$ cat config.mk
export PLATFORM = ihp-sg13g2
export DESIGN_NAME = trig_series_unit
export DESIGN_NICKNAME = d
export VERILOG_FILES = /design/src/rtl/trig_series_unit.sv
export SDC_FILE = /design/constraint.sdc
export NUM_CORES = 1
export LEC_CHECK = 0
export BUFFER_PORTS_ARGS = -buffer_cell sg13g2_buf_2
export CAP_MARGIN = 0
export CORE_ASPECT_RATIO = 1.2
export CORE_MARGIN = 25
export CORE_UTILIZATION = 55
export DETAILED_ROUTE_END_ITERATION = 16
export GPL_ROUTABILITY_DRIVEN = 0
export PLACE_DENSITY_LB_ADDON = 0.25
export RECOVER_POWER = 100
export SLEW_MARGIN = 10
export SYNTH_ARGS = -nofsm -noshare
export SYNTH_HDL_FRONTEND = slang
export SYNTH_SLANG_ARGS = --single-unit
$ cat constraint.sdc
create_clock -name clk -period 8.7 [get_ports clk]
set_input_delay 0.435 -clock clk [delete_from_list [all_inputs] [get_ports clk]]
set_output_delay 0.435 -clock clk [all_outputs]
set_load 0.05 [all_outputs]
$ cat src/rtl/trig_series_unit.sv
// Iterative fixed-point Taylor-series evaluator for cos(x) / sin(x).
// One shared multiplier is time-multiplexed across the LOAD, MUL and SCALE
// states; the series coefficients are elaboration-time constants.
module trig_series_unit #(
  parameter int unsigned WIDTH = 16,
  parameter int unsigned FRAC  = 11,
  parameter int unsigned TERMS = 6
) (
  input  logic                    clk,
  input  logic                    rst,
  input  logic                    start,
  input  logic                    mode,
  input  logic signed [WIDTH-1:0] x_in,
  output logic                    busy,
  output logic                    done,
  output logic signed [WIDTH-1:0] result
);

  localparam int unsigned KW = $clog2(TERMS);

  localparam logic signed [WIDTH-1:0]   MAXV = {1'b0, {(WIDTH-1){1'b1}}};
  localparam logic signed [WIDTH-1:0]   MINV = {1'b1, {(WIDTH-1){1'b0}}};
  localparam logic signed [2*WIDTH-1:0] MAX2 = {{WIDTH{1'b0}}, MAXV};
  localparam logic signed [2*WIDTH-1:0] MIN2 = {{WIDTH{1'b1}}, MINV};
  // Round-half-up bias added before the arithmetic shift.
  localparam logic signed [2*WIDTH-1:0] RND  = (2*WIDTH)'(64'sd1 <<< (FRAC - 1));
  localparam longint                    MAXL = (64'sd1 <<< (WIDTH - 1)) - 1;
  // 1.0 in the working format, clamped if the format cannot represent it.
  localparam logic signed [WIDTH-1:0]   ONE  =
      (FRAC >= WIDTH - 1) ? MAXV : WIDTH'(64'sd1 <<< FRAC);

  localparam logic [KW-1:0] KLAST = KW'(TERMS - 1);

  // round(2^FRAC / (d1*d2)); floor((floor(2N/d) + 1) / 2) is round-half-up.
  function automatic longint calc_coef(input bit sine, input int k);
    longint d;
    longint q;
    if (k == 0) return 0;
    d = sine ? longint'(2 * k) * longint'(2 * k + 1)
             : longint'(2 * k - 1) * longint'(2 * k);
    q = (((64'sd1 <<< (FRAC + 1)) / d) + 1) / 2;
    if (q > MAXL) q = MAXL;
    return q;
  endfunction

  // Full-precision signed product, rounded and saturated back to WIDTH.
  function automatic logic signed [WIDTH-1:0] mul_round(input logic signed [WIDTH-1:0] a,
                                                        input logic signed [WIDTH-1:0] b);
    logic signed [2*WIDTH-1:0] p;
    logic signed [2*WIDTH-1:0] s;
    p = a * b;
    p = p + RND;
    s = p >>> FRAC;
    if (s > MAX2) return MAXV;
    if (s < MIN2) return MINV;
    return s[WIDTH-1:0];
  endfunction

  function automatic logic signed [WIDTH-1:0] neg_sat(input logic signed [WIDTH-1:0] a);
    return (a == MINV) ? MAXV : -a;
  endfunction

  function automatic logic signed [WIDTH-1:0] add_sat(input logic signed [WIDTH-1:0] a,
                                                      input logic signed [WIDTH-1:0] b);
    logic signed [WIDTH:0] s;
    s = {a[WIDTH-1], a} + {b[WIDTH-1], b};
    if (s[WIDTH] != s[WIDTH-1]) return s[WIDTH] ? MINV : MAXV;
    return s[WIDTH-1:0];
  endfunction

  // Coefficient tables; entry 0 is never used by the loop.
  logic signed [WIDTH-1:0] coef_cos [TERMS];
  logic signed [WIDTH-1:0] coef_sin [TERMS];

  for (genvar g = 0; g < TERMS; g++) begin : g_coef
    localparam longint CC = calc_coef(1'b0, g);
    localparam longint CS = calc_coef(1'b1, g);
    assign coef_cos[g] = WIDTH'(CC);
    assign coef_sin[g] = WIDTH'(CS);
  end

  typedef enum logic [2:0] {StIdle, StLoad, StMul, StScale, StDone} state_e;

  state_e                  state_q, state_d;
  logic                    mode_q, mode_d;
  logic signed [WIDTH-1:0] x_q, x_d;
  logic signed [WIDTH-1:0] x2_q, x2_d;
  logic signed [WIDTH-1:0] term_q, term_d;
  logic signed [WIDTH-1:0] acc_q, acc_d;
  logic signed [WIDTH-1:0] result_q, result_d;
  logic [KW-1:0]           k_q, k_d;

  logic signed [WIDTH-1:0] mul_a, mul_b, mul_p;
  logic signed [WIDTH-1:0] coef_k;

  // Operand select for the single shared multiplier.
  always_comb begin
    coef_k = mode_q ? coef_sin[k_q] : coef_cos[k_q];
    mul_a  = x_q;
    mul_b  = x_q;
    unique case (state_q)
      StMul:   begin mul_a = term_q; mul_b = x2_q;   end
      StScale: begin mul_a = term_q; mul_b = coef_k; end
      default: begin mul_a = x_q;    mul_b = x_q;    end
    endcase
    mul_p = mul_round(mul_a, mul_b);
  end

  // Next-state and datapath updates.
  always_comb begin
    state_d  = state_q;
    mode_d   = mode_q;
    x_d      = x_q;
    x2_d     = x2_q;
    term_d   = term_q;
    acc_d    = acc_q;
    result_d = result_q;
    k_d      = k_q;
    unique case (state_q)
      StIdle: begin
        if (start) begin
          x_d     = x_in;
          mode_d  = mode;
          state_d = StLoad;
        end
      end
      StLoad: begin
        x2_d    = mul_p;
        term_d  = mode_q ? x_q : ONE;
        acc_d   = term_d;
        k_d     = KW'(1);
        state_d = StMul;
      end
      StMul: begin
        term_d  = mul_p;
        state_d = StScale;
      end
      StScale: begin
        // Alternating series: each new term is the negated scaled product.
        term_d = neg_sat(mul_p);
        acc_d  = add_sat(acc_q, term_d);
        if (k_q == KLAST) begin
          result_d = acc_d;
          state_d  = StDone;
        end else begin
          k_d     = k_q + KW'(1);
          state_d = StMul;
        end
      end
      StDone: begin
        state_d = StIdle;
      end
      default: begin
        state_d = StIdle;
      end
    endcase
  end

  // State and datapath registers, asynchronously cleared.
  always_ff @(posedge clk or negedge rst) begin
    if (!rst) begin
      state_q  <= StIdle;
      mode_q   <= 1'b0;
      x_q      <= '0;
      x2_q     <= '0;
      term_q   <= '0;
      acc_q    <= '0;
      result_q <= '0;
      k_q      <= '0;
    end else begin
      state_q  <= state_d;
      mode_q   <= mode_d;
      x_q      <= x_d;
      x2_q     <= x2_d;
      term_q   <= term_d;
      acc_q    <= acc_d;
      result_q <= result_d;
      k_q      <= k_d;
    end
  end

  assign busy   = (state_q != StIdle);
  assign done   = (state_q == StDone);
  assign result = result_q;

endmodule

==> impl_metrics.toml, run 1 <==
[clock_network]
cts_tree = "built"
hold_buffers = 0
clk_latency_ns = 0.22
clkTransAtPathRegs_ns = 0.03
cts_buffers = 17
clockBufferDepth = 2
cts_sinks = 87
root_buffer = "buf_16"
htreeDepth = 4

[place]
dp_slack_ns = 0.478
port_buffers = 37
dp_hpwl_mm = 99.2

[die]
coreArea_um2 = 84300
tap-cell-count = 0
rows = 84
die_w_um = 316
die_h_um = 370
start_util_pct = 55.5
io_pins = 38
dieArea_um2 = 117000

[yosys]
synthSimpleGateAreaFrac_pct = 30.3
ys_types = 41
muxShareOfSynthArea_pct = 5.05
seq_area_frac_synth_pct = 9.10
synth_compound_area_share_pct = 27.8
synthXorXnorAreaFrac_pct = 13.3
synthFlopType = "dfrbpq_1"
synth_nets = 4207
synth_area_um2 = 46800
synth_cells = 4187
synth_comb_area_leader = "simple AND/OR/NAND/NOR gates"
syn_avg_cell_area_um2 = 11.2
yosysWarnings = 1
synth-seq-cells = 87

[timing]
relSlewSlack_pct = 74.3
hold_viol_final = 0
rsz0062_at_grt = "false"
holdWs_ns = 0.288
min_period_ns = 8.13
worst_pin_slew_ns = 0.646
fmax_mhz = 123
setup-violations-final = 0
finalSetupTns_ns = 0
slew_violations = 0
setup_slack_ns = 0.566
drv_fanout = 1
skew_ns = 0.00907
layout_worst_path_cycle_share_pct = 93.5

[detailed_routing]
drc = 0
vias = 29200
routed_wl_mm = 118
firstDrtPassIters = 5
vias_per_cell = 7.41
ant_nets = 0
wire_per_inst_um = 30.0
drtIter0Drc = 2747

[setup_path]
r2r-end = "acc_q[10]$_DFFE_PN0P_"
r2r_cells = 48
rrSetupSlack_ns = 0.57
crit_path_top_delay_cell = "nand3b_1"
worst_ep_arrival_time_ns = 8.22
worstPathRequired_ns = 8.78
critPathMostFrequentCell = "buf_1"
critPathMaxStageDelay_ns = 0.33
worst-setup-path-type = "reg -> reg"
cp-endpoint = "acc_q[10]$_DFFE_PN0P_"
reg2reg_from = "state_q[1]$_DFFE_PN0P_"
cp-start-kind = "flop"
critPathMaxFanout = 8
cp-startpoint = "state_q[1]$_DFFE_PN0P_"
critical_path.endpoint_type = "flop"

[job]
drv_cap = 0

[finish]
drive_above_1_share_pct = 2.76
area_growth_pct = -5.89
diodes = 0
layout.nets = 3960

[status]
violations = "max-fanout violations"
status = "complete, but fails checks"

[global_routing]
antenna_found_initial = 0
grt_pass1_vias = 26500
grt_max_degree = 17
grt_pass1_wl_mm = 177
grt.total_usage_pct = 12.7
overflow = 0

[min_path]
min_path_type = "reg -> reg"
-- repair_timing --
action	CTS	global route
gates resized for setup	0	3
setup buffers	0	9
setup endpoints to repair	0	31
-- layout by cell type (no fill, tap or decap), types with 4 or more instances in the layout --
| cell | Yosys | final |
|---|---|---|
| a21o_1 | 162 | 162 |
| a21oi_1 | 354 | 354 |
| a21oi_2 | 15 | 15 |
| a221oi_1 | 148 | 148 |
| a22oi_1 | 115 | 115 |
| and2_1 | 90 | 90 |
| and3_1 | 56 | 56 |
| and4_1 | 19 | 19 |
| buf_1 | 327 | 307 |
| buf_16 | 7 | 17 |
| buf_2 | 154 | 35 |
| buf_8 | 36 | 4 |
| dfrbpq_1 | 87 | 87 |
| inv_1 | 98 | 107 |
| mux2_1 | 128 | 127 |
| nand2_1 | 386 | 386 |
| nand2_2 | 5 | 5 |
| nand2b_1 | 66 | 66 |
| nand3_1 | 153 | 153 |
| nand3b_1 | 23 | 23 |
| nand4_1 | 72 | 72 |
| nor2_1 | 319 | 319 |
| nor2_2 | 7 | 7 |
| nor2b_1 | 54 | 54 |
| nor3_1 | 117 | 118 |
| nor3_2 | 6 | 5 |
| nor4_1 | 32 | 32 |
| nor4_2 | 10 | 10 |
| o21ai_1 | 451 | 451 |
| or2_1 | 78 | 78 |
| or3_1 | 71 | 71 |
| or4_1 | 14 | 14 |
| xnor2_1 | 327 | 327 |
| xor2_1 | 102 | 102 |
-- area by class of cell --
class | instances | area (µm²)
Fill cell | 5262 | 40200
Sequential cell | 87 | 4260
Timing Repair Buffer | 348 | 2670
Multi-Input combinational cell | 3387 | 35800
Clock inverter | 9 | 49.0
Clock buffer | 17 | 771
Inverter | 99 | 541
-- synthesized netlist by cell type, types with 2 or more instances --
cell type,number,share of area [%]
nor2b_1,54,1.0
buf_4,90,2.8
mux2_2,2,0.085
a21oi_2,15,0.47
a221oi_1,148,4.6
nand2b_1,66,1.3
buf_8,36,1.8
nor4_2,10,0.47
xnor2_1,327,10
buf_2,154,3.0
nor3_2,6,0.21
nand3b_1,23,0.62
buf_1,327,5.1
nand3_1,153,3.0
mux2_1,128,5.0
or4_1,14,0.43
and2_1,90,1.7
dfrbpq_1,87,9.1
a21o_1,162,4.4
a21o_2,2,0.062
nor4_1,32,0.74
or3_1,71,1.9
or2_1,78,1.5
nand4_1,72,1.7
nand2_1,386,6.0
inv_1,98,1.1
nor3_1,117,2.3
and3_1,56,1.5
and4_1,19,0.59
a22oi_1,115,2.7
nor2_2,7,0.16
nand2_2,5,0.12
o21ai_1,451,8.7
a21oi_1,354,6.9
xor2_1,102,3.2
buf_16,7,0.68
nor2_1,319,4.9
-- worst max-delay path, delay by kind of cell, from the launching register on --
family,cells,cell delay [ns]
compound gates,21,3.25
simple gates,16,2.51
buf+inv,9,1.54
xor+xnor,2,0.39
flops,1,0.26
-- worst min path at each step --
stage                                    from                   to  cells past startpoint
after floorplan           x2_q[5]$_DFFE_PN0P_  x2_q[5]$_DFFE_PN0P_                      2
after global placement    x2_q[5]$_DFFE_PN0P_  x2_q[5]$_DFFE_PN0P_                      2
after detailed placement  x2_q[5]$_DFFE_PN0P_  x2_q[5]$_DFFE_PN0P_                      2
after CTS                 x2_q[5]$_DFFE_PN0P_  x2_q[5]$_DFFE_PN0P_                      2
after global routing      x2_q[5]$_DFFE_PN0P_  x2_q[5]$_DFFE_PN0P_                      2
final                     x2_q[5]$_DFFE_PN0P_  x2_q[5]$_DFFE_PN0P_                      2
-- kinds of logic after synthesis --
| kind of cell | Yosys count |
|---|---|
| AOI/OAI and AO/OA | 1247 |
| xor gates and xnor gates | 429 |
| buffers and inverters | 713 |
| DFF | 87 |
| muxes | 130 |
| and+or+nand+nor | 1581 |
-- registers in the layout (all words and copies together), names as in the netlist --
| name | flops |
|---|---|
| x_q | 16 |
| acc_q | 16 |
| k_q | 3 |
| result | 16 |
| mode_q | 1 |
| state_q | 3 |
| term_q | 16 |
| x2_q | 16 |
-- metal layers --
layer / wire (µm) / track usage, % / part of all wire [%] / vias to the layer above
Metal2: 52700 / 30.0 / 45 / 13500
Metal3: 49900 / 19.5 / 42 / 1634
Metal1: - / - / - / 14000
Metal4: 15300 / 2.51 / 13 / 62
Metal5: 469 / 0.0531 / 0.40 / -
-- metrics by stage --
stage,cell area [µm²],instances,util (%)
finish,44100,3947,52.3
global route,44100,3947,52.3
detailed placement,43200,3912,51.2
floorplan,46800,4187,-
global placement,43200,3912,51.2
CTS,44000,3938,52.2
Power of run 1 is not shown: default switching activity piles up to over one toggle a cycle in this logic, so the estimate is an artifact.
==> run 2, diff against run 1 <==
--- a/config.mk
+++ b/config.mk
@@ -13,7 +13,7 @@
 export DETAILED_ROUTE_END_ITERATION = 16
 export GPL_ROUTABILITY_DRIVEN = 0
 export PLACE_DENSITY_LB_ADDON = 0.25
-export RECOVER_POWER = 100
+export RECOVER_POWER = 50
 export SLEW_MARGIN = 10
 export SYNTH_ARGS = -nofsm -noshare
 export SYNTH_HDL_FRONTEND = slang
==> impl_metrics.toml, run 2 (synthesized netlist as in run 1, its figures left out) <==
[finish]
final_cell_mix = "o21ai_1 (451), nand2_1 (386), a21oi_1 (353)"
final_common_cell = "o21ai_1"
drive_above_1_share_pct = 2.86
diodes = 0
final_cells = 3947
layout.nets = 3960
area_growth_pct = -5.86
post-route-util_pct = 52.3

[clock_network]
clockBufferDepth = 2
cts_buffers = 17
cts_tree = "built"
root_buffer = "buf_16"
cts_sinks = 87
clkTransAtPathRegs_ns = 0.03
clk_latency_ns = 0.22
htreeDepth = 4
hold_buffers = 0

[detailed_routing]
drc = 0
vias = 29200
drtIter0Drc = 2677
ant_nets = 0
wire_per_inst_um = 30.0
firstDrtPassIters = 5
routed_wl_mm = 119
vias_per_cell = 7.41

[place]
port_buffers = 37
placed_cells = 3912
dp_hpwl_mm = 99.2

[setup_path]
crit_family = "compound AO/OA/AOI/OAI gates"
critical_path.endpoint_type = "flop"
critPathMaxFanout = 8
worst_ep_arrival_time_ns = 8.23
critPathMaxStageDelay_ns = 0.33
worst-setup-path-type = "reg -> reg"
worstPathRequired_ns = 8.77
crit_path_top_delay_cell = "nand3b_1"
critPathBufInv = 9
cp-start-kind = "flop"
critPathMostFrequentCell = "o21ai_1"

[timing]
setup-violations-final = 0
slew_violations = 0
min_period_ns = 8.17
hold_viol_final = 0
relSlewSlack_pct = 74.0
drv_fanout = 1
finalSetupTns_ns = 0
holdWs_ns = 0.292
worst_pin_slew_ns = 0.652
skew_ns = 0.0106
fmax_mhz = 122
layout_worst_path_cycle_share_pct = 93.9

[global_routing]
antenna_found_initial = 0
grt_pass1_wl_mm = 177
overflow = 0
grt_pass1_vias = 26500
grt.total_usage_pct = 12.7
grt_max_degree = 17

[die]
start_util_pct = 55.5
tap-cell-count = 0
dieArea_um2 = 117000
rows = 84
die_w_um = 316
io_pins = 38
coreArea_um2 = 84300
die_h_um = 370

[job]
drv_cap = 0

[status]
status = "complete, but fails checks"
violations = "max-fanout violations"

[min_path]
min_path_type = "reg -> reg"
[run 2: layout make-up]
type / instances / area [µm²]
Inverter: 99 / 541
Clock buffer: 17 / 771
Timing Repair Buffer: 348 / 2670
Sequential cell: 87 / 4260
Multi-Input combinational cell: 3387 / 35800
Clock inverter: 9 / 49.0
Fill cell: 5259 / 40200
[run 2: routing by layer]
metal / global-route usage [%] / routed length, µm / up-vias
Metal1: - / - / 14000
Metal2: 30.0 / 53000 / 13600
Metal3: 19.5 / 49800 / 1581
Metal4: 2.51 / 15200 / 69
Metal5: 0.0531 / 573 / -
[run 2: what timing repair did]
action	CTS	global route
setup buffers	0	9
gates resized for setup	0	3
endpoints found under the setup margin	0	31
[run 2: path summary, 6_finish.rpt]
path	slack (ns)	cells past startpoint	from	to
setup / recovery	0.53	48	state_q[1]$_DFFE_PN0P_	acc_q[10]$_DFFE_PN0P_
hold reg to reg	0.29	2	x2_q[5]$_DFFE_PN0P_	x2_q[5]$_DFFE_PN0P_
min in group asynchronous	0.57	1	rst	x2_q[6]$_DFFE_PN0P_
max in group asynchronous	7.52	4	rst	x2_q[2]$_DFFE_PN0P_
setup reg to reg	0.53	48	state_q[1]$_DFFE_PN0P_	acc_q[10]$_DFFE_PN0P_
hold / removal	0.29	2	x2_q[5]$_DFFE_PN0P_	x2_q[5]$_DFFE_PN0P_
[run 2: worst min-delay path, cell delays in order, from the launching register on]
cell,delay (ns)
dfrbpq_1,0.18
nand2_1,0.04
o21ai_1,0.04
[run 2: through the flow]
| stage | setup WS [ns] | area [µm²] |
|---|---|---|
| final | 0.533 | 44100 |
| after floorplan | 2.26 | 46800 |
| after global routing | -0.00530 | 44100 |
| after global placement | 0.727 | 43200 |
| after CTS | 0.447 | 44000 |
| after detailed placement | 0.478 | 43200 |
Power of run 2 is left out for the same reason.
==> run 3, diff against run 2 <==
--- a/config.mk
+++ b/config.mk
@@ -5,6 +5,7 @@
 export SDC_FILE = /design/constraint.sdc
 export NUM_CORES = 1
 export LEC_CHECK = 0
+export ABC_AREA = 1
 export BUFFER_PORTS_ARGS = -buffer_cell sg13g2_buf_2
 export CAP_MARGIN = 0
 export CORE_ASPECT_RATIO = 1.2
==> impl_metrics.toml, run 3 <==
[timing]
min_period_ns = 8.04
slew_violations = 0
drv_fanout = 0
layout_worst_path_cycle_share_pct = 92.4
fmax_mhz = 124
setup-violations-final = 0
holdWs_ns = 0.296
worst_pin_slew_ns = 0.544
relSlewSlack_pct = 78.3
hold_viol_final = 0
skew_ns = 0.00967

[detailed_routing]
vias = 17300
firstDrtPassIters = 5
wire_per_inst_um = 22.6
routed_wl_mm = 64.9
ant_nets = 0
drc = 0
vias_per_cell = 6.02
drtIter0Drc = 1077

[finish]
diodes = 0
layout.nets = 2889
area_growth_pct = 1.25
final_common_cell = "nand2_1"
fill_cells = 3342
drive_above_1_share_pct = 10.7
final_cell_mix = "nand2_1 (520), nor2_1 (317), xor2_1 (261)"
post-route-util_pct = 56.4

[global_routing]
overflow = 0
grt_max_degree = 9
grt_pass1_vias = 16500
antenna_found_initial = 0
grt_pass1_wl_mm = 102
grt.total_usage_pct = 9.99

[yosys]
synthTopCellsByArea = "dfrbpq_1 (14%), xor2_1 (12%), nand2_1 (12%), xnor2_1 (11%), nor2_1 (7.4%)"
synth_cells = 2789
synth-seq-cells = 87
seq_area_frac_synth_pct = 13.8
yosysWarnings = 1
syn_avg_cell_area_um2 = 11.1
synth_nets = 2809
synth_top_area_share_pct = 13.8
synth_area_um2 = 30900
synth_common_cells = "nand2_1 (521), nor2_1 (317), xor2_1 (261), xnor2_1 (228), inv_1 (221)"
synthFlopType = "dfrbpq_1"
ys_types = 36
yosys.area.top_type = "dfrbpq_1"
synth_most_common_cell = "nand2_1"

[clock_network]
clkTransAtPathRegs_ns = 0.03
root_buffer = "buf_8"
clk_latency_ns = 0.29
htreeDepth = 4
clockBufferDepth = 3
cts_tree = "built"
cts_sinks = 87
cts_buffers = 25
hold_buffers = 0

[die]
io_pins = 38
coreArea_um2 = 55500
die_w_um = 266
tap-cell-count = 0
rows = 68
die_h_um = 310
dieArea_um2 = 82500
start_util_pct = 55.7

[place]
dp_hpwl_mm = 55.0
port_buffers = 37

[setup_path]
crit_family = "simple AND/OR/NAND/NOR gates"
worst_ep_arrival_time_ns = 8.20
worstPathRequired_ns = 8.86
r2r-end = "result[6]$_DFFE_PN0P_"
rrSetupSlack_ns = 0.66
crit_path_top_delay_cell = "dfrbpq_2"
critical_path.endpoint_type = "flop"
critPathMaxStageDelay_ns = 0.24
worst-setup-path-type = "reg -> reg"
critPathMaxFanout = 8
r2r_cells = 76
critPathMostFrequentCell = "nand2_2"
reg2reg_from = "state_q[1]$_DFFE_PN0P_"
cp-start-kind = "flop"
critPathBufInv = 9

[min_path]
hold_depth = 2
min_path_type = "reg -> reg"
hp-start = "x2_q[3]$_DFFE_PN0P_"
min_to = "x2_q[3]$_DFFE_PN0P_"

[status]
status = "complete, no violations"

[job]
drv_cap = 0
[run 3: changes by cell type after synthesis, sizes merged, moves of 116 or more]
| cell | previous run | this run |
|---|---|---|
| xor2 | 102 | 261 |
| nand2 | 391 | 662 |
| a221oi | 148 | 14 |
| a21oi | 369 | 188 |
| o21ai | 451 | 87 |
| buf | 614 | 124 |
| nor3 | 123 | 7 |
| inv | 99 | 255 |
[run 3: worst max path at each step]
| stage | from | endpoint | cells after the start |
|---|---|---|---|
| 2_1_floorplan | state_q[2]$_DFFE_PN0P_ | acc_q[12]$_DFFE_PN0P_ | 78 |
| 3_3_place_gp | state_q[1]$_DFFE_PN0P_ | acc_q[5]$_DFFE_PN0P_ | 75 |
| 3_5_place_dp | state_q[1]$_DFFE_PN0P_ | result[6]$_DFFE_PN0P_ | 75 |
| 4_1_cts | state_q[1]$_DFFE_PN0P_ | result[6]$_DFFE_PN0P_ | 75 |
| 5_1_grt | state_q[1]$_DFFE_PN0P_ | result[6]$_DFFE_PN0P_ | 77 |
| 6_report | state_q[1]$_DFFE_PN0P_ | result[6]$_DFFE_PN0P_ | 76 |
[run 3: cells by family after synthesis]
group                  count (synthesis)  share of synthesized area (%)
buffers and inverters                381                           10.9
flip-flops                            87                           13.8
XOR/XNOR                             489                           23.0
AO/OA/AOI/OAI                        399                           13.2
AND/OR/NAND/NOR                     1414                           38.0
multiplexers                          19                           1.11
[run 3: worst register-to-register path: cells and delay by family, from the launching register on]
family | cells | stage delay (ns)
DFF | 1 | 0.24
and+or+nand+nor | 52 | 4.38
AOI/OAI and AO/OA | 3 | 0.31
buffers and inverters | 9 | 1.05
xor gates and xnor gates | 12 | 1.91
[run 3: final cells by class]
class | count | area, µm² | share of cell area [%]
timing repair buffer | 179 | 1390 | 4.44
inverter | 255 | 1540 | 4.92
sequential | 87 | 4270 | 13.6
clock buffer | 25 | 764 | 2.44
multi-input combinational | 2321 | 23300 | 74.5
clock inverter | 7 | 38.1 | 0.122
[run 3: through the flow]
step | cell area [µm²] | setup TNS (ns) | std cells | setup slack (ns)
after floorplan | 30900 | 0 | 2789 | 2.10
after global routing | 31300 | -0.0111 | 2874 | -0.0111
final | 31300 | 0 | 2874 | 0.658
after global placement | 30300 | 0 | 2819 | 0.537
after detailed placement | 30300 | 0 | 2819 | 0.300
after CTS | 31100 | 0 | 2851 | 0.227
[run 3: metal layers]
| layer | up-vias | share of wire [%] | wire length, µm | GRT usage, % |
|---|---|---|---|---|
| Metal5 | - | 0.11 | 74 | 0 |
| Metal3 | 640 | 41 | 26400 | 14.8 |
| Metal4 | 8 | 6.5 | 4250 | 0.380 |
| Metal2 | 7716 | 53 | 34200 | 26.0 |
| Metal1 | 8945 | - | - | - |
[run 3: timing repair]
| action | 4_1_cts | 5_1_grt |
|---|---|---|
| setup endpoints to repair | 0 | 32 |
| gates resized for setup | 0 | 15 |
| setup buffers | 0 | 23 |
Power of run 3 is left out for the same reason.
